--- config.mk ---
export PLATFORM = ihp-sg13g2
export DESIGN_NAME = execute_issue_stage
export DESIGN_NICKNAME = d
export VERILOG_FILES = /design/src/rtl/exec_pkg.sv /design/src/rtl/exec_ctrl_decode.sv /design/src/rtl/execute_issue_stage.sv
export SDC_FILE = /design/constraint.sdc
export NUM_CORES = 1
export LEC_CHECK = 0
export BUFFER_PORTS_ARGS = -buffer_cell sg13g2_buf_1
export CAP_MARGIN = 20
export CELL_PAD_IN_SITES_DETAIL_PLACEMENT = 0
export CELL_PAD_IN_SITES_GLOBAL_PLACEMENT = 1
export CORE_UTILIZATION = 37
export DETAILED_ROUTE_END_ITERATION = 8
export GPL_TIMING_DRIVEN = 0
export PLACE_DENSITY_LB_ADDON = 0.1
export SYNTH_ARGS = -nofsm -noshare
export SYNTH_HDL_FRONTEND = slang
export SYNTH_HIERARCHICAL = 1
export SYNTH_SLANG_ARGS = --single-unit
--- constraint.sdc ---
create_clock -name clock -period 2 [get_ports clock]
set_clock_uncertainty 0.05 [all_clocks]
set_input_delay 0.3 -clock clock [delete_from_list [all_inputs] [get_ports clock]]
set_output_delay 0.3 -clock clock [all_outputs]
set_load 0.05 [all_outputs]
--- src/rtl/exec_pkg.sv ---
// Shared types and encodings for the execute/issue stage: opselect codes,
// control-word layout, FSM states and the operand-2 select code.
package exec_pkg;

    localparam logic [2:0] OPSEL_SHIFT_REG   = 3'b000;
    localparam logic [2:0] OPSEL_ARITH_LOGIC = 3'b001;
    localparam logic [2:0] OPSEL_MEM_WRITE   = 3'b100;
    localparam logic [2:0] OPSEL_MEM_READ    = 3'b101;

    localparam int CTRL_WIDTH     = 7;
    localparam int CTRL_OP_LSB    = 4;
    localparam int CTRL_FLAG_BIT  = 3;
    localparam int CTRL_OPSEL_LSB = 0;

    typedef enum logic [1:0] {RUN, WAIT_MEM, DRAIN} exec_state_t;

    typedef enum logic [1:0] {A2_HOLD, A2_SRC2, A2_IMM} aluin2_sel_t;

    typedef struct packed {
        logic [2:0] operation;
        logic       imm_flag;
        logic [2:0] opselect;
    } ctrl_word_t;

    function automatic ctrl_word_t unpack_ctrl(input logic [CTRL_WIDTH-1:0] word);
        ctrl_word_t c;
        c.operation = word[CTRL_OP_LSB +: 3];
        c.imm_flag  = word[CTRL_FLAG_BIT];
        c.opselect  = word[CTRL_OPSEL_LSB +: 3];
        return c;
    endfunction

endpackage

--- src/rtl/exec_ctrl_decode.sv ---
// Combinational decode of the control word into register-slot load values:
// operand-2 select, shift amount, unit enables and memory-access flags.
module exec_ctrl_decode import exec_pkg::*; #(
    parameter int SHIFT_WIDTH = 5
) (
    input  logic [CTRL_WIDTH-1:0]  control_in,
    input  logic                   imm_shift_src,
    input  logic [SHIFT_WIDTH-1:0] imm_shamt,
    input  logic [SHIFT_WIDTH-1:0] src2_shamt,
    output logic [2:0]             operation,
    output logic [2:0]             opselect,
    output aluin2_sel_t            aluin2_sel,
    output logic [SHIFT_WIDTH-1:0] shift_amt,
    output logic                   enable_arith,
    output logic                   enable_shift,
    output logic                   is_mem_read,
    output logic                   is_mem_write
);

    ctrl_word_t ctrl;

    always_comb begin
        // NOTE: every output gets a default before the case so no latch is inferred.
        ctrl         = unpack_ctrl(control_in);
        operation    = ctrl.operation;
        opselect     = ctrl.opselect;
        aluin2_sel   = A2_HOLD;
        shift_amt    = '0;
        enable_arith = 1'b0;
        enable_shift = 1'b0;
        is_mem_read  = 1'b0;
        is_mem_write = 1'b0;
        case (ctrl.opselect)
            OPSEL_ARITH_LOGIC: begin
                enable_arith = 1'b1;
                aluin2_sel   = ctrl.imm_flag ? A2_IMM : A2_SRC2;
            end
            OPSEL_SHIFT_REG: begin
                enable_shift = 1'b1;
                shift_amt    = imm_shift_src ? src2_shamt : imm_shamt;
            end
            OPSEL_MEM_READ:  is_mem_read  = ctrl.imm_flag;
            OPSEL_MEM_WRITE: is_mem_write = ctrl.imm_flag;
            default: ;
        endcase
    end

endmodule

--- src/rtl/execute_issue_stage.sv ---
// Execute/issue stage: decodes the control word, loads a registered output
// slot under valid/ready handshakes, waits on memory reads and drains on flush.
module execute_issue_stage import exec_pkg::*; #(
    parameter int DATA_WIDTH    = 32,
    parameter int SHIFT_WIDTH   = $clog2(DATA_WIDTH),
    parameter int IMM_SHIFT_LSB = 6,
    parameter int CNT_WIDTH     = 16
) (
    input  logic                   clock,
    input  logic                   reset,
    input  logic                   in_valid,
    output logic                   in_ready,
    input  logic [DATA_WIDTH-1:0]  src1,
    input  logic [DATA_WIDTH-1:0]  src2,
    input  logic [DATA_WIDTH-1:0]  imm,
    input  logic [CTRL_WIDTH-1:0]  control_in,
    input  logic                   flush,
    output logic                   mem_rd_req,
    input  logic                   mem_rd_valid,
    input  logic [DATA_WIDTH-1:0]  mem_rd_data,
    output logic                   mem_write_en,
    output logic [DATA_WIDTH-1:0]  mem_data_write_out,
    output logic                   out_valid,
    input  logic                   out_ready,
    output logic [DATA_WIDTH-1:0]  aluin1,
    output logic [DATA_WIDTH-1:0]  aluin2,
    output logic [2:0]             operation_out,
    output logic [2:0]             opselect_out,
    output logic [SHIFT_WIDTH-1:0] shift_number,
    output logic                   enable_arith,
    output logic                   enable_shift,
    output logic [CNT_WIDTH-1:0]   stall_cycles
);

    exec_state_t            state, state_next;
    logic [2:0]             dec_operation, dec_opselect;
    aluin2_sel_t            dec_aluin2_sel;
    logic [SHIFT_WIDTH-1:0] dec_shift;
    logic                   dec_en_arith, dec_en_shift, dec_mem_read, dec_mem_write;
    logic                   accept, stall;

    exec_ctrl_decode #(.SHIFT_WIDTH(SHIFT_WIDTH)) u_decode (
        .control_in    (control_in),
        .imm_shift_src (imm[2]),
        .imm_shamt     (imm[IMM_SHIFT_LSB +: SHIFT_WIDTH]),
        .src2_shamt    (src2[SHIFT_WIDTH-1:0]),
        .operation     (dec_operation),
        .opselect      (dec_opselect),
        .aluin2_sel    (dec_aluin2_sel),
        .shift_amt     (dec_shift),
        .enable_arith  (dec_en_arith),
        .enable_shift  (dec_en_shift),
        .is_mem_read   (dec_mem_read),
        .is_mem_write  (dec_mem_write)
    );

    // Held low during reset so nothing is accepted before release.
    assign in_ready           = reset && (state == RUN) && !flush && (!out_valid || out_ready);
    assign accept             = in_valid && in_ready;
    assign stall              = out_valid && !out_ready;
    assign mem_write_en       = accept && dec_mem_write;
    assign mem_data_write_out = src2;

    always_comb begin
        state_next = state;
        case (state)
            RUN:      if (accept && dec_mem_read) state_next = WAIT_MEM;
            // A response coinciding with flush is dropped; nothing is left to drain.
            WAIT_MEM: if (mem_rd_valid) state_next = RUN;
                      else if (flush) state_next = DRAIN;
            DRAIN:    if (mem_rd_valid) state_next = RUN;
            default:  state_next = RUN;
        endcase
    end

    always_ff @(posedge clock or negedge reset) begin
        if (!reset) state <= RUN;
        else        state <= state_next;
    end

    // NOTE: sequential state uses non-blocking assignments only, so every register
    // samples pre-edge values regardless of statement order.
    always_ff @(posedge clock or negedge reset) begin
        if (!reset) begin
            out_valid     <= 1'b0;
            aluin1        <= '0;
            aluin2        <= '0;
            operation_out <= '0;
            opselect_out  <= '0;
            shift_number  <= '0;
            enable_arith  <= 1'b0;
            enable_shift  <= 1'b0;
            mem_rd_req    <= 1'b0;
            stall_cycles  <= '0;
        end else begin
            mem_rd_req <= accept && dec_mem_read;
            if (stall && (stall_cycles != '1))
                stall_cycles <= stall_cycles + 1'b1;

            if (flush) begin
                out_valid    <= 1'b0;
                enable_arith <= 1'b0;
                enable_shift <= 1'b0;
            end else if (accept) begin
                aluin1        <= src1;
                operation_out <= dec_operation;
                opselect_out  <= dec_opselect;
                shift_number  <= dec_shift;
                enable_arith  <= dec_en_arith;
                enable_shift  <= dec_en_shift;
                out_valid     <= !dec_mem_read;
                case (dec_aluin2_sel)
                    A2_SRC2: aluin2 <= src2;
                    A2_IMM:  aluin2 <= imm;
                    default: ;
                endcase
            end else if ((state == WAIT_MEM) && mem_rd_valid) begin
                aluin2       <= mem_rd_data;
                enable_arith <= 1'b1;
                enable_shift <= 1'b0;
                shift_number <= '0;
                out_valid    <= 1'b1;
            end else if (out_valid && out_ready) begin
                out_valid <= 1'b0;
            end
        end
    end

endmodule

# [After elaboration in Yosys (flattened, before gate mapping)]
# Index checks and enable logic that the tools add are counted.
[word_totals] reg_bits=97 out_inout_bits=129 in_bits=141
[classes] n_reduce_logical=24 eq_ne=12 add_sub_neg=1 bitwise=1 muxes=28
[op_table] op="2-to-1 mux 32 bit" count=2
[op_table] op="one-hot mux 32 bit (2 select lines)" count=1
[op_table] op="2-to-1 mux 5 bit" count=4
[op_table] op="adder 16 x 1 -> 16 bit (second input constant)" count=1
[op_table] op="!= test 16 bit (second input constant)" count=1
[op_table] op="2-to-1 mux 1 bit" count=14
[op_table] op="2-to-1 mux 2 bit" count=6
[op_table] op="logical AND 1 bit" count=10
[op_table] op="equality test 3 bit (second input constant)" count=2
[op_table] op="one-hot mux 2 bit (3 select lines)" count=1
[op_table] op="AND reduction 3 bit" count=2
[op_table] op="equality test 2 x 1 -> 1 bit (second input constant)" count=2
[op_table] op="equality test 2 bit (second input constant)" count=2
[op_table] op="logical NOT 1 bit" count=4
[op_table] op="AND reduction 2 bit" count=2
[op_table] op="nonzero test 4 bit" count=1
[op_table] op="equality test 3 x 1 -> 1 bit (second input constant)" count=1
[op_table] op="logical NOT 3 bit" count=1
[op_table] op="!= test 3 x 1 -> 1 bit (second input constant)" count=1
[op_table] op="!= test 3 bit (second input constant)" count=1
[op_table] op="nonzero test 3 bit" count=1
[op_table] op="logical NOT 2 bit" count=1
[op_table] op="!= test 2 x 1 -> 1 bit (second input constant)" count=1
[op_table] op="!= test 2 bit (second input constant)" count=1
[op_table] op="3 further kinds" count=3

# [Longest topological paths before layout]
# Gate-level depths: netlist of the first run.
[depth] word_depth=8 ltp_mapped=8 mapped_depth_nobuf=6

# [By module]
# Netlist of the first run, hierarchy kept.
[modules_own_cells] mod="execute_issue_stage" n_inst=1 cells_per_inst=389 area_each_um2=8725.4
[modules_own_cells] mod="exec_ctrl_decode" n_inst=1 cells_per_inst=31 area_each_um2=254.0

# [Least setup slack after synthesis of the first run]
# No wires, ideal clock.
[synth_timing] kind="in2reg" start="in control_in[1]" end="reg aluin2[18]" path_slack_ns=0.470 setup_time_ns=0.123 arrival_time_ns=1.356 stages=8 required_time_ns=1.827 path_cell_list="nand2b_1 -> nor3_1 -> nand2b_1 -> buf_2 -> buf_1 -> mux2_1 -> mux2_1 -> mux2_1"
[synth_between] elab_chain_len=5 elab_cells_between_ends=8
[synth_rtl] element="start: declaration" line="execute_issue_stage.sv:16" text="input logic [CTRL_WIDTH-1:0] control_in,"
[synth_rtl] element="equality test 3 x 1 -> 1 bit *" line="exec_ctrl_decode.sv:33" text="case (ctrl.opselect)"
[synth_rtl] element="2-to-1 mux 2 bit *" line="exec_ctrl_decode.sv:33"
[synth_rtl] element="net dec_aluin2_sel[0]" line="execute_issue_stage.sv:37" text="aluin2_sel_t dec_aluin2_sel;"
[synth_rtl] element="equality test 2 bit / equality test 2 x 1 -> 1 bit (equally long branches)" line="execute_issue_stage.sv:112" text="case (dec_aluin2_sel)"
[synth_rtl] element="!= test 3 x 1 -> 1 bit (no source line) / one-hot mux 32 bit (2 select lines) (equally long branches)"
[synth_rtl] element="AND reduction 3 bit (no source line) / 2-to-1 mux 32 bit (equally long branches)"
[synth_rtl] element="end signal: assignment" line="execute_issue_stage.sv:113" text="A2_SRC2: aluin2 <= src2;"
[synth_rtl] element="end signal: assignment" line="execute_issue_stage.sv:114" text="A2_IMM: aluin2 <= imm;"
[synth_rtl] element="end signal: assignment" line="execute_issue_stage.sv:118" text="aluin2 <= mem_rd_data;"
[synth_rtl] element="end: declaration" line="execute_issue_stage.sv:26" text="output logic [DATA_WIDTH-1:0] aluin2,"
# Mark *: on every way through the listed nets, which the timed path passes. The rest lies on a longest branch.
# A chain may end at the register's enable or synchronous reset.

# [Final worst setup path of the first run]
[layout_timing] start="in reset" end="out mem_write_en"
[layout_between] elab_chain_len=5
[layout_rtl] element="start: declaration" line="execute_issue_stage.sv:10" text="input logic reset,"
[layout_rtl] element="logical AND 1 bit (3 in series)" line="execute_issue_stage.sv:58" text="assign in_ready = reset && (state == RUN) && !flush && (!out_valid || out_ready);"
[layout_rtl] element="logical AND 1 bit" line="execute_issue_stage.sv:59" text="assign accept = in_valid && in_ready;"
[layout_rtl] element="logical AND 1 bit" line="execute_issue_stage.sv:61" text="assign mem_write_en = accept && dec_mem_write;"
[layout_rtl] element="end: declaration" line="execute_issue_stage.sv:21" text="output logic mem_write_en,"
# No other way between the ends.

==> results of run 1 <==
[power by group]
group	total [W]	switching (W)	internal (W)
sequential	0.00321	0.000117	0.00309
clock	0.00182	0.000598	0.00122
combinational	0.00136	0.000942	0.000422
total	0.00639	0.00166	0.00473
[registers in the layout, indices dropped and copies added (netlist names)]
register,cells
enable_arith,1
enable_shift,1
aluin1,32
operation_out,3
shift_number,5
state,2
opselect_out,3
stall_cycles,16
aluin2,32
mem_rd_req,1
out_valid,1
[kinds of logic (layout without fill, tap and decap cells)]
| group | after synthesis | in the layout |
|---|---|---|
| AND/OR/NAND/NOR | 83 | 83 |
| XOR/XNOR | 5 | 5 |
| buffers and inverters | 71 | 402 |
| AO/OA/AOI/OAI | 26 | 26 |
| flip-flops | 97 | 97 |
| multiplexers | 138 | 138 |
[synth_stat cells (all sizes together)]
library cell,count,area [um2]
nor4,4,65.3
nand2b,8,78.0
nor2b,2,21.8
buf,58,561
nor3,7,70.8
or2,2,18.1
or3,2,27.2
inv,13,70.8
nand2,22,160
xnor2,4,58.1
dfrbpq,97,4750
and2,8,72.6
nor2,13,98.0
o21ai,10,90.7
mux2,138,2500
nand3b,2,25.4
a21oi,16,151
and4,3,43.5
nand3,6,54.4
xor2,1,14.5
nand4,4,43.5
[per-layer routing]
metal / GRT usage (%) / vias up / share of wire (%)
Metal5: 0 / - / 0
Metal4: 0 / 0 / 0.41
Metal3: 13.5 / 13 / 45
Metal2: 20.4 / 1728 / 54
Metal1: - / 2153 / -
[path summary, 6_finish.rpt]
path | startpoint | end | slack (ns) | cells after the start
setup / recovery | reset | mem_write_en | 0.11 | 12
hold / removal | mem_rd_valid | state[1] | 0.12 | 2
setup reg to reg | out_valid | aluin2[27] | 0.22 | 10
hold reg to reg | stall_cycles[2] | stall_cycles[2] | 0.25 | 2
max in group asynchronous | reset | aluin2[0] | 0.85 | 4
min in group asynchronous | reset | aluin2[9] | 0.21 | 1
[worst register-to-register path, stage by stage, from the launching register on]
cell and delay, ns:
dfrbpq_1 0.20, nand2b_2 0.05, buf_8 0.07, buf_2 0.12
and4_1 0.18, buf_8 0.08, buf_1 0.16, buf_2 0.16
buf_1 0.27, mux2_1 0.22, mux2_1 0.11
[final cells by class]
type / count / area [um2] / share of cell area (%)
clock buffers: 17 / 749 / 6.20
clock inverters: 15 / 81.6 / 0.676
repair buffers: 299 / 2260 / 18.7
inverters: 13 / 70.8 / 0.586
plain buffers: 58 / 566 / 4.69
multi-input cells: 252 / 3600 / 29.8
flip-flops and latches: 97 / 4750 / 39.3
[what timing repair did]
| item | in CTS | in global routing |
|---|---|---|
| pin swaps | 1 | 1 |
| setup buffers | 0 | 3 |
| gates resized for setup | 22 | 0 |
| setup endpoints to repair | 70 | 1 |
[metrics by stage]
stage	setup WS (ns)	setup TNS [ns]	cell area, um2	instances
6_report	0.107	0	12100	751
5_1_grt	0.00185	0	12100	751
4_1_cts	0.0179	0	12100	749
3_5_place_dp	-1.08	-44.44	11100	718
3_3_place_gp	-1.97	-219.93	10900	686
2_1_floorplan	0.470	0	8980	420
==> Flow_metrics.wiki, run 1 <==
{| class="wikitable"
! Metric !! Value
|-
| Status || finished with violations
|-
| Violations in the final reports || max-fanout violations
|-
| Area share of xor/xnor cells in the synthesized design || 0.808%
|-
| Filler Cells Inserted || 1365
|-
| Most common library cell in the layout ignoring fill and taps || buf_1
|-
| Relative slew slack || 88.2%
|-
| Total of hold buffers inserted after clock tree synthesis || 0
|-
| Critical path required time || 1.65 ns
|-
| RSZ-0062 raised after global routing || false
|-
| Number of max-fanout violations in the final report || 1
|-
| Post-route Metal2 wirelength || 12300 um
|-
| Worst EP arrival || 1.54 ns
|-
| Most used cells in the layout excluding fill and tap cells || buf_1 (333), mux2_1 (138), dfrbpq_1 (97)
|-
| Gate count after technology mapping || 420
|-
| Cell Rows || 40
|-
| Hold violation total from the final report || 0
|-
| Buffer and inverter count on the worst path || 9
|-
| Fraction of the cycle the final worst path needs || 94.6%
|-
| Root buffer selected by CTS || buf_8
|-
| Max Transition Viols Final || 0
|-
| Largest vdd supply drop || 10.5 mV
|-
| Mean area per synthesized cell || 21.4 um2
|-
| Worst min path class || primary input to register
|-
| H-tree levels || 4
|-
| Clk pin slew, worst setup/hold paths || 0.03 ns
|-
| Via count of the first global-routing pass || 4417
|-
| Sum of Metal3 wire segment lengths after detailed routing || 10300 um
|-
| Clock insertion delay at the later pin of the skew report || 0.29 ns
|-
| Number of sinks driven by the clock tree || 97
|-
| TritonCTS clock tree || done
|-
| Input/output buffers || 266
|-
| Final setup violation count || 0
|-
| Main combinational cell family by area after synthesis || multiplexers
|-
| Share of cells above drive strength 1 || 6.52%
|-
| Number of antenna violations at the first check in global routing || 0
|-
| Number of max-cap violations || 0
|-
| Largest net degree at the start of global routing || 17
|-
| ANT nets after route || 0
|-
| Routed via count divided by cell count || 5.19
|-
| Die width || 191 um
|-
| CP delay by family, top || buffers and inverters
|-
| Routed length per instance || 30.1 um
|-
| Die area || 36400 um2
|-
| YS warnings || 4
|-
| Crit path max-delay cell type || and4_1
|-
| DP HPWL || 19000 um
|-
| Share of synthesized area occupied by flip-flops and latches || 52.9%
|-
| Number of primary I/O pins || 270
|-
| Slew at the pin closest to its max-slew limit || 0.296 ns
|-
| Share of the core filled with cells || 51.4%
|-
| Global route overflow || 0
|-
| RD Place Congestion || 0.611
|-
| Vertical extent of the die || 191 um
|-
| Antenna diodes || 0
|-
| Global Route Usage Sum || 8.29%
|-
| Number of iterations in the first detailed-routing pass || 4
|-
| Sum of routed wire length over all layers || 22600 um
|-
| Power Total || 0.00639 W
|-
| Final net count || 879
|-
| Cell Chain, Critical Path || buf_4, buf_8, buf_8, nor2b_2, and4_1, buf_8, buf_8, buf_8, buf_4, buf_8, and2_1, buf_8
|-
| Static Leakage || 787 nW
|-
| Peak clock frequency supported by timing || 528 MHz
|-
| Total nets after synthesis || 561
|-
| Critical Path End Type || primary output
|-
| Initial cell density of the core || 38.2%
|-
| WS Path Type || primary input to primary output
|-
| Number of CTS-inserted buffers || 17
|-
| Total via count after detailed routing || 3894
|-
| Pwr dens || 529 nW/um2
|-
| Yosys reg bits || 97
|-
| CTS Buffer Depth || 2
|-
| Most common cell type on the critical path || buf_8
|-
| Synthesized-area fraction occupied by ao, oa, aoi and oai cells || 2.69%
|-
| Placeable core region || 23500 um2
|-
| Wire length of the first global-routing pass || 33500 um
|-
| Count of routing violations after the opening detailed-route iteration || 127
|-
| Area added between synthesis and finish || 34.5%
|-
| Startpoint type of the worst setup path || primary input
|-
| Synth unique cells || 31
|-
| Area of the mapped netlist || 8980 um2
|-
| Minimum hold slack || 0.120 ns
|-
| Simple-gate area share of the yosys netlist || 8.67%
|-
| Biggest cell delay along the critical path || 0.19 ns
|-
| Final period demand of the worst path || 1.89 ns
|-
| Residual DRC count || 0
|-
| Num tapcells || 0
|-
| Routed wl Metal4 || 92 um
|-
| Post-synthesis mux area share || 27.9%
|-
| Worst-path fanout max || 8
|}
No activity file was read; power rests on OpenSTA's default activity.
==> run 2: changes to the inputs <==
--- a/config.mk
+++ b/config.mk
@@ -7,2 +7,3 @@
 export LEC_CHECK = 0
+export ABC_AREA = 0
 export BUFFER_PORTS_ARGS = -buffer_cell sg13g2_buf_1
==> constraint.sdc (replaced) <==
create_clock -name clock -period 2 [get_ports clock]
set_clock_uncertainty 0.05 [all_clocks]
set_input_delay 0.4 -clock clock [delete_from_list [all_inputs] [get_ports clock]]
set_output_delay 0.4 -clock clock [all_outputs]
set_load 0.05 [all_outputs]
==> run 2 against run 1 <==
The run still ends with max-fanout violations unresolved. Non-clock buffer count increased by 3. First-iteration DRC count is 3.1% lower. Combinational power about the same. Hold slack gained 0.10 ns. Total power grew 0.18%.
==> Flow_metrics.wiki, run 2 (synthesis results as in run 1) <==
{| class="wikitable"
! Metric !! Value
|-
| Number of primary I/O pins || 270 (unchanged)
|-
| Input/output buffers || 266 (unchanged)
|-
| Routed length per instance || 30.0 um (was 30.1 um)
|-
| Post-placement cell area || 11100 um2 (unchanged)
|-
| Critical Path End Type || primary output (unchanged)
|-
| Residual DRC count || 0 (unchanged)
|-
| Root buffer selected by CTS || buf_8 (unchanged)
|-
| Number of max-cap violations || 0 (unchanged)
|-
| Sum of routed wire length over all layers || 22600 um (about the same)
|-
| DP HPWL || 19000 um (unchanged)
|-
| Post-route Metal2 wirelength || 12300 um (about the same)
|-
| Routed wl Metal4 || 72 um (was 92 um)
|-
| RSZ-0062 raised after global routing || false (unchanged)
|-
| Initial cell density of the core || 38.2% (unchanged)
|-
| Share of cells above drive strength 1 || 6.37% (was 6.52%)
|-
| Slew at the pin closest to its max-slew limit || 0.287 ns (was 0.296 ns)
|-
| Worst min path class || primary input to register (unchanged)
|-
| Setup WS pre-CTS || -1.28 ns (was -1.08 ns)
|-
| Vertical extent of the die || 191 um (unchanged)
|-
| Sum of Metal3 wire segment lengths after detailed routing || 10300 um (about the same)
|-
| Filler Cells Inserted || 1351 (was 1365)
|-
| Largest net degree at the start of global routing || 17 (unchanged)
|-
| Violations in the final reports || max-fanout violations (unchanged)
|-
| Number of iterations in the first detailed-routing pass || 4 (unchanged)
|-
| TritonCTS clock tree || done (unchanged)
|-
| Global route overflow || 0 (unchanged)
|-
| Most used cells in the layout excluding fill and tap cells || buf_1 (337), mux2_1 (138), dfrbpq_1 (97) (was buf_1 (333), mux2_1 (138), dfrbpq_1 (97))
|-
| Most common cell type on the critical path || buf_8 (unchanged)
|-
| Clock insertion delay at the later pin of the skew report || 0.29 ns (about the same)
|-
| Hold violation total from the final report || 0 (unchanged)
|-
| Die area || 36400 um2 (unchanged)
|-
| Area occupied by multi-input gates || 3600 um2 (unchanged)
|-
| WS Path Type || primary input to primary output (unchanged)
|-
| Final setup violation count || 0 (unchanged)
|-
| Crit path setup slack, layout || 0.0850 ns (was 0.107 ns)
|-
| Status || finished with violations (unchanged)
|-
| Peak clock frequency supported by timing || 522 MHz (was 528 MHz)
|-
| Cell Rows || 40 (unchanged)
|-
| Placeable core region || 23500 um2 (unchanged)
|-
| Worst EP arrival || 1.47 ns (was 1.54 ns)
|-
| Total of hold buffers inserted after clock tree synthesis || 0 (unchanged)
|-
| Count of routing violations after the opening detailed-route iteration || 123 (was 127)
|-
| Final net count || 882 (was 879)
|-
| Crit path max-delay cell type || and4_1 (unchanged)
|-
| Via count of the first global-routing pass || 4441 (was 4417)
|-
| Max Transition Viols Final || 0 (unchanged)
|-
| Critical path required time || 1.55 ns (was 1.65 ns)
|-
| ANT nets after route || 0 (unchanged)
|-
| Fraction of the cycle the final worst path needs || 95.8% (was 94.6%)
|-
| Minimum hold slack || 0.222 ns (was 0.120 ns)
|-
| H-tree levels || 4 (unchanged)
|-
| Static Leakage || 784 nW (was 787 nW)
|-
| Startpoint type of the worst setup path || primary input (unchanged)
|-
| Num tapcells || 0 (unchanged)
|-
| Area added between synthesis and finish || 35.7% (was 34.5%)
|-
| Power Total || 0.00640 W (was 0.00639 W)
|-
| Final period demand of the worst path || 1.92 ns (was 1.89 ns)
|-
| Die width || 191 um (unchanged)
|-
| Relative slew slack || 88.6% (was 88.2%)
|-
| Biggest cell delay along the critical path || 0.19 ns (about the same)
|-
| Number of sinks driven by the clock tree || 97 (unchanged)
|-
| Startpoint of the worst hold path || mem_rd_valid (unchanged)
|-
| Setup TNS Final || 0 ns (unchanged)
|-
| Critical path launch point || out_ready (was reset)
|-
| Worst-path fanout max || 8 (unchanged)
|-
| Wire length of the first global-routing pass || 33500 um (about the same)
|-
| Pwr dens || 525 nW/um2 (was 529 nW/um2)
|-
| Post-Layout Inst Area || 12200 um2 (was 12100 um2)
|-
| Most common library cell in the layout ignoring fill and taps || buf_1 (unchanged)
|-
| Routed via count divided by cell count || 5.18 (was 5.19)
|-
| RD Place Congestion || 0.611 (unchanged)
|-
| Top Layer Used || Metal4 (unchanged)
|-
| Antenna diodes || 0 (unchanged)
|-
| Cell Chain, Critical Path || buf_1, nand2b_2, buf_8, buf_2, and4_1, buf_8, buf_16, buf_8, buf_16, and2_1, buf_8 (was buf_4, buf_8, buf_8, nor2b_2, and4_1, buf_8, buf_8, buf_8, buf_4, buf_8, and2_1, buf_8)
|-
| Storage element area || 4750 um2 (unchanged)
|-
| Number of max-fanout violations in the final report || 1 (unchanged)
|-
| Clk pin slew, worst setup/hold paths || 0.03 ns (about the same)
|-
| CTS Buffer Depth || 2 (unchanged)
|-
| Number of CTS-inserted buffers || 17 (unchanged)
|-
| Global Route Usage Sum || 8.30% (was 8.29%)
|-
| Number of antenna violations at the first check in global routing || 0 (unchanged)
|-
| RR Startpoint || out_valid (unchanged)
|-
| Biggest regs || aluin1 (32), aluin2 (32), stall_cycles (16) (unchanged)
|-
| Total via count after detailed routing || 3904 (was 3894)
|-
| Largest vdd supply drop || 7.08 mV (was 10.5 mV)
|}
run 2: changes by cell type in the layout (fill, tap and decap cells not counted):
cell / before / now
buf_4: 6 / 4
buf_1: 333 / 337
buf_16: 16 / 20
buf_8: 12 / 9
run 2: per-layer routing:
layer / up-vias / track usage, %
Metal5: - / 0
Metal4: 0 / 0
Metal3: 11 / 13.5
Metal2: 1734 / 20.4
Metal1: 2159 / -
run 2: path summary, 6_finish.rpt:
| kind | end | slack (ns) | cells after the start |
|---|---|---|---|
| worst max-delay path | mem_write_en | 0.08 | 11 |
| worst min-delay path | state[1] | 0.22 | 2 |
| worst max register to register | aluin2[27] | 0.28 | 9 |
| worst min register to register | shift_number[1] | 0.25 | 2 |
| max in group asynchronous | aluin2[0] | 0.84 | 4 |
| min in group asynchronous | stall_cycles[2] | 0.30 | 2 |
run 2: worst max-delay path: cells and delay by family:
family	cells	cell delay (ns)
buffers and inverters	8	0.67
AND/OR/NAND/NOR	3	0.39
run 2: what timing repair did:
| action | in CTS | in global routing |
|---|---|---|
| endpoints found under the setup margin | 76 | 1 |
| resized for setup | 28 | 0 |
| setup buffers | 4 | 3 |
| pin swaps | 1 | 1 |
run 2: final cells by class:
type | instances | area share (%)
clock buffers | 17 | 6.15
flip-flops and latches | 97 | 39.0
plain buffers | 57 | 4.53
multi-input cells | 252 | 29.5
inverters | 13 | 0.581
clock inverters | 15 | 0.670
repair buffers | 303 | 19.6
run 2: per-stage QoR:
step                      std cells  utilization [%]
final                           754             51.8
after CTS                       753             51.9
after global routing            754             51.8
after global placement          686             46.4
after detailed placement        718             47.4
after floorplan                 420                -
run 2: power by group:
group / switching (W) / internal, W
clock: 0.000599 / 0.00122
sequential: 0.000117 / 0.00309
combinational: 0.000943 / 0.000430
total: 0.00166 / 0.00474
==> run 3: changes to the inputs <==
- CORE_ASPECT_RATIO: unset -> 1.75
- MAX_ROUTING_LAYER: unset -> Metal4
==> run 3 against run 2 <==
The flow still finishes with violations (max-fanout violations). Die area rose by 1.2%. Combinational power hardly changed. First-iteration DRC count increased by 13%. Sequential power hardly changed. Critical endpoint unchanged. Setup slack got worse by 0.0063 ns.
==> Flow_metrics.wiki, run 3 (synthesis results as in run 1) <==
{| class="wikitable"
! Metric !! Value
|-
| Status || finished with violations (unchanged)
|-
| Violations in the final reports || max-fanout violations (unchanged)
|-
| Post-placement cell count || 718 (unchanged)
|-
| Peak clock frequency supported by timing || 520 MHz (was 522 MHz)
|-
| TritonCTS clock tree || done (unchanged)
|-
| Filler Cells Inserted || 1374 (was 1351)
|-
| Relative slew slack || 89.0% (was 88.6%)
|-
| Total of hold buffers inserted after clock tree synthesis || 0 (unchanged)
|-
| Routed via count divided by cell count || 5.35 (was 5.18)
|-
| Post-placement cell area || 11100 um2 (unchanged)
|-
| Metal2 capacity usage during global routing || 19.7% (was 20.4%)
|-
| Cell Chain, Critical Path || buf_1, nand2b_2, buf_8, buf_8, and4_1, buf_8, buf_8, buf_8, buf_8, buf_8, and2_1, buf_8 (was buf_1, nand2b_2, buf_8, buf_2, and4_1, buf_8, buf_16, buf_8, buf_16, and2_1, buf_8)
|-
| Biggest regs || aluin1 (32), aluin2 (32), stall_cycles (16) (unchanged)
|-
| Max Transition Viols Final || 0 (unchanged)
|-
| Critical path required time || 1.55 ns (about the same)
|-
| Storage element area || 4750 um2 (about the same)
|-
| Hold violation total from the final report || 0 (unchanged)
|-
| Worst EP arrival || 1.47 ns (about the same)
|-
| ANT nets after route || 0 (unchanged)
|-
| DP HPWL || 19700 um (was 19000 um)
|-
| H-tree levels || 4 (unchanged)
|-
| Most common cell type on the critical path || buf_8 (unchanged)
|-
| Static Leakage || 818 nW (was 784 nW)
|-
| Area occupied by multi-input gates || 3600 um2 (unchanged)
|-
| Root buffer selected by CTS || buf_8 (unchanged)
|-
| Worst min path class || primary input to register (unchanged)
|-
| Vertical extent of the die || 241 um (was 191 um)
|-
| Number of antenna violations at the first check in global routing || 0 (unchanged)
|-
| Num tapcells || 0 (unchanged)
|-
| Area added between synthesis and finish || 34.4% (was 35.7%)
|-
| Total via count after detailed routing || 4016 (was 3904)
|-
| Final net count || 879 (was 882)
|-
| Residual DRC count || 0 (unchanged)
|-
| Wire length of the first global-routing pass || 34400 um (was 33500 um)
|-
| Initial cell density of the core || 37.6% (was 38.2%)
|-
| Largest vdd supply drop || 6.47 mV (was 7.08 mV)
|-
| Final setup violation count || 0 (unchanged)
|-
| Count of routing violations after the opening detailed-route iteration || 139 (was 123)
|-
| Number of iterations in the first detailed-routing pass || 4 (unchanged)
|-
| Post-Layout Inst Area || 12100 um2 (was 12200 um2)
|-
| Number of CTS-inserted buffers || 17 (unchanged)
|-
| Clock insertion delay at the later pin of the skew report || 0.29 ns (about the same)
|-
| Number of non-filler instances in the completed layout || 751 (was 754)
|-
| Global route overflow || 0 (unchanged)
|-
| Number of max-cap violations || 0 (unchanged)
|-
| RSZ-0062 raised after global routing || false (unchanged)
|-
| Share of the core filled with cells || 50.5% (was 51.8%)
|-
| Die width || 153 um (was 191 um)
|-
| Fraction of the cycle the final worst path needs || 96.1% (was 95.8%)
|-
| Worst-path fanout max || 8 (unchanged)
|-
| Share of cells above drive strength 1 || 6.39% (was 6.37%)
|-
| Number of primary I/O pins || 270 (unchanged)
|-
| Via count of the first global-routing pass || 4613 (was 4441)
|-
| Number of max-fanout violations in the final report || 1 (unchanged)
|-
| Startpoint type of the worst setup path || primary input (unchanged)
|-
| Setup TNS Final || 0 ns (unchanged)
|-
| Placeable core region || 23900 um2 (was 23500 um2)
|-
| CTS Buffer Depth || 2 (unchanged)
|-
| Slew at the pin closest to its max-slew limit || 0.275 ns (was 0.287 ns)
|-
| Power Total || 0.00640 W (about the same)
|-
| Sum of routed wire length over all layers || 23200 um (was 22600 um)
|-
| Most common library cell in the layout ignoring fill and taps || buf_1 (unchanged)
|-
| Most used cells in the layout excluding fill and tap cells || buf_1 (335), mux2_1 (138), dfrbpq_1 (96) (was buf_1 (337), mux2_1 (138), dfrbpq_1 (97))
|-
| Global Route Usage Sum || 12.0% (was 8.30%)
|-
| Crit path max-delay cell type || and4_1 (unchanged)
|-
| Input/output buffers || 266 (unchanged)
|-
| Metal3 Track Usage GR || 15.2% (was 13.5%)
|-
| RD Place Congestion || 0.853 (was 0.611)
|-
| Clk pin slew, worst setup/hold paths || 0.03 ns (about the same)
|-
| Antenna diodes || 0 (unchanged)
|-
| Most Used Layer, Global Route || Metal2 (unchanged)
|-
| GRT Metal4 Usage || 0% (unchanged)
|-
| Die area || 36800 um2 (was 36400 um2)
|-
| Largest net degree at the start of global routing || 17 (unchanged)
|-
| Pwr dens || 530 nW/um2 (was 525 nW/um2)
|-
| Final period demand of the worst path || 1.92 ns (about the same)
|-
| Cell Rows || 54 (was 40)
|-
| WS Path Type || primary input to primary output (unchanged)
|-
| Biggest cell delay along the critical path || 0.18 ns (was 0.19 ns)
|-
| Routed length per instance || 30.9 um (was 30.0 um)
|-
| Critical Path End Type || primary output (unchanged)
|-
| Number of sinks driven by the clock tree || 97 (unchanged)
|}
-- run 3: cell types whose count changed in the layout (fill, tap and decap cells not counted), sizes merged --
cell / change
buf: -3
-- run 3: layout make-up --
cell class	instances	area share, %
flip-flops and latches	97	39.4
multi-input cells	252	29.8
repair buffers	299	18.6
clock buffers	17	6.21
plain buffers	58	4.77
clock inverters	15	0.676
inverters	13	0.586
-- run 3: per-stage QoR --
step                setup WS (ns)  hold slack [ns]
floorplan                   0.304            0.252
global placement            -2.17            0.232
detailed placement         -0.938            0.240
CTS                      0.000139            0.194
global route              0.00267            0.170
finish                     0.0787            0.226
-- run 3: power by group --
| group | internal (W) | switching [W] |
|---|---|---|
| clock network | 0.00122 | 0.000610 |
| registers | 0.00309 | 0.000116 |
| logic | 0.000420 | 0.000942 |
-- run 3: worst max-delay path, delay by kind of cell --
kind | cells | cell delay (ns)
buffers and inverters | 9 | 0.69
AND/OR/NAND/NOR | 3 | 0.38
-- run 3: per-layer routing --
metal,wire (um),up-vias
Metal2,10900,1831
Metal5,0,-
Metal3,11900,23
Metal4,369,0
Metal1,-,2162
-- run 3: what timing repair did --
action,4_1_cts,5_1_grt
setup buffers,1,2
gates resized for setup,18,2
pin swaps,1,1
endpoints found under the setup margin,39,1
-- run 3: worst paths after layout --
| kind | from | to | slack, ns | depth (start not counted) |
|---|---|---|---|---|
| max in group asynchronous | reset | aluin1[27] | 0.84 | 4 |
| min in group asynchronous | reset | aluin2[6] | 0.28 | 1 |
| hold / removal | mem_rd_valid | state[1] | 0.23 | 2 |
| hold reg to reg | shift_number[2] | shift_number[2] | 0.25 | 2 |
| setup / recovery | out_ready | mem_write_en | 0.08 | 12 |
| setup reg to reg | out_valid | aluin2[2] | 0.29 | 10 |
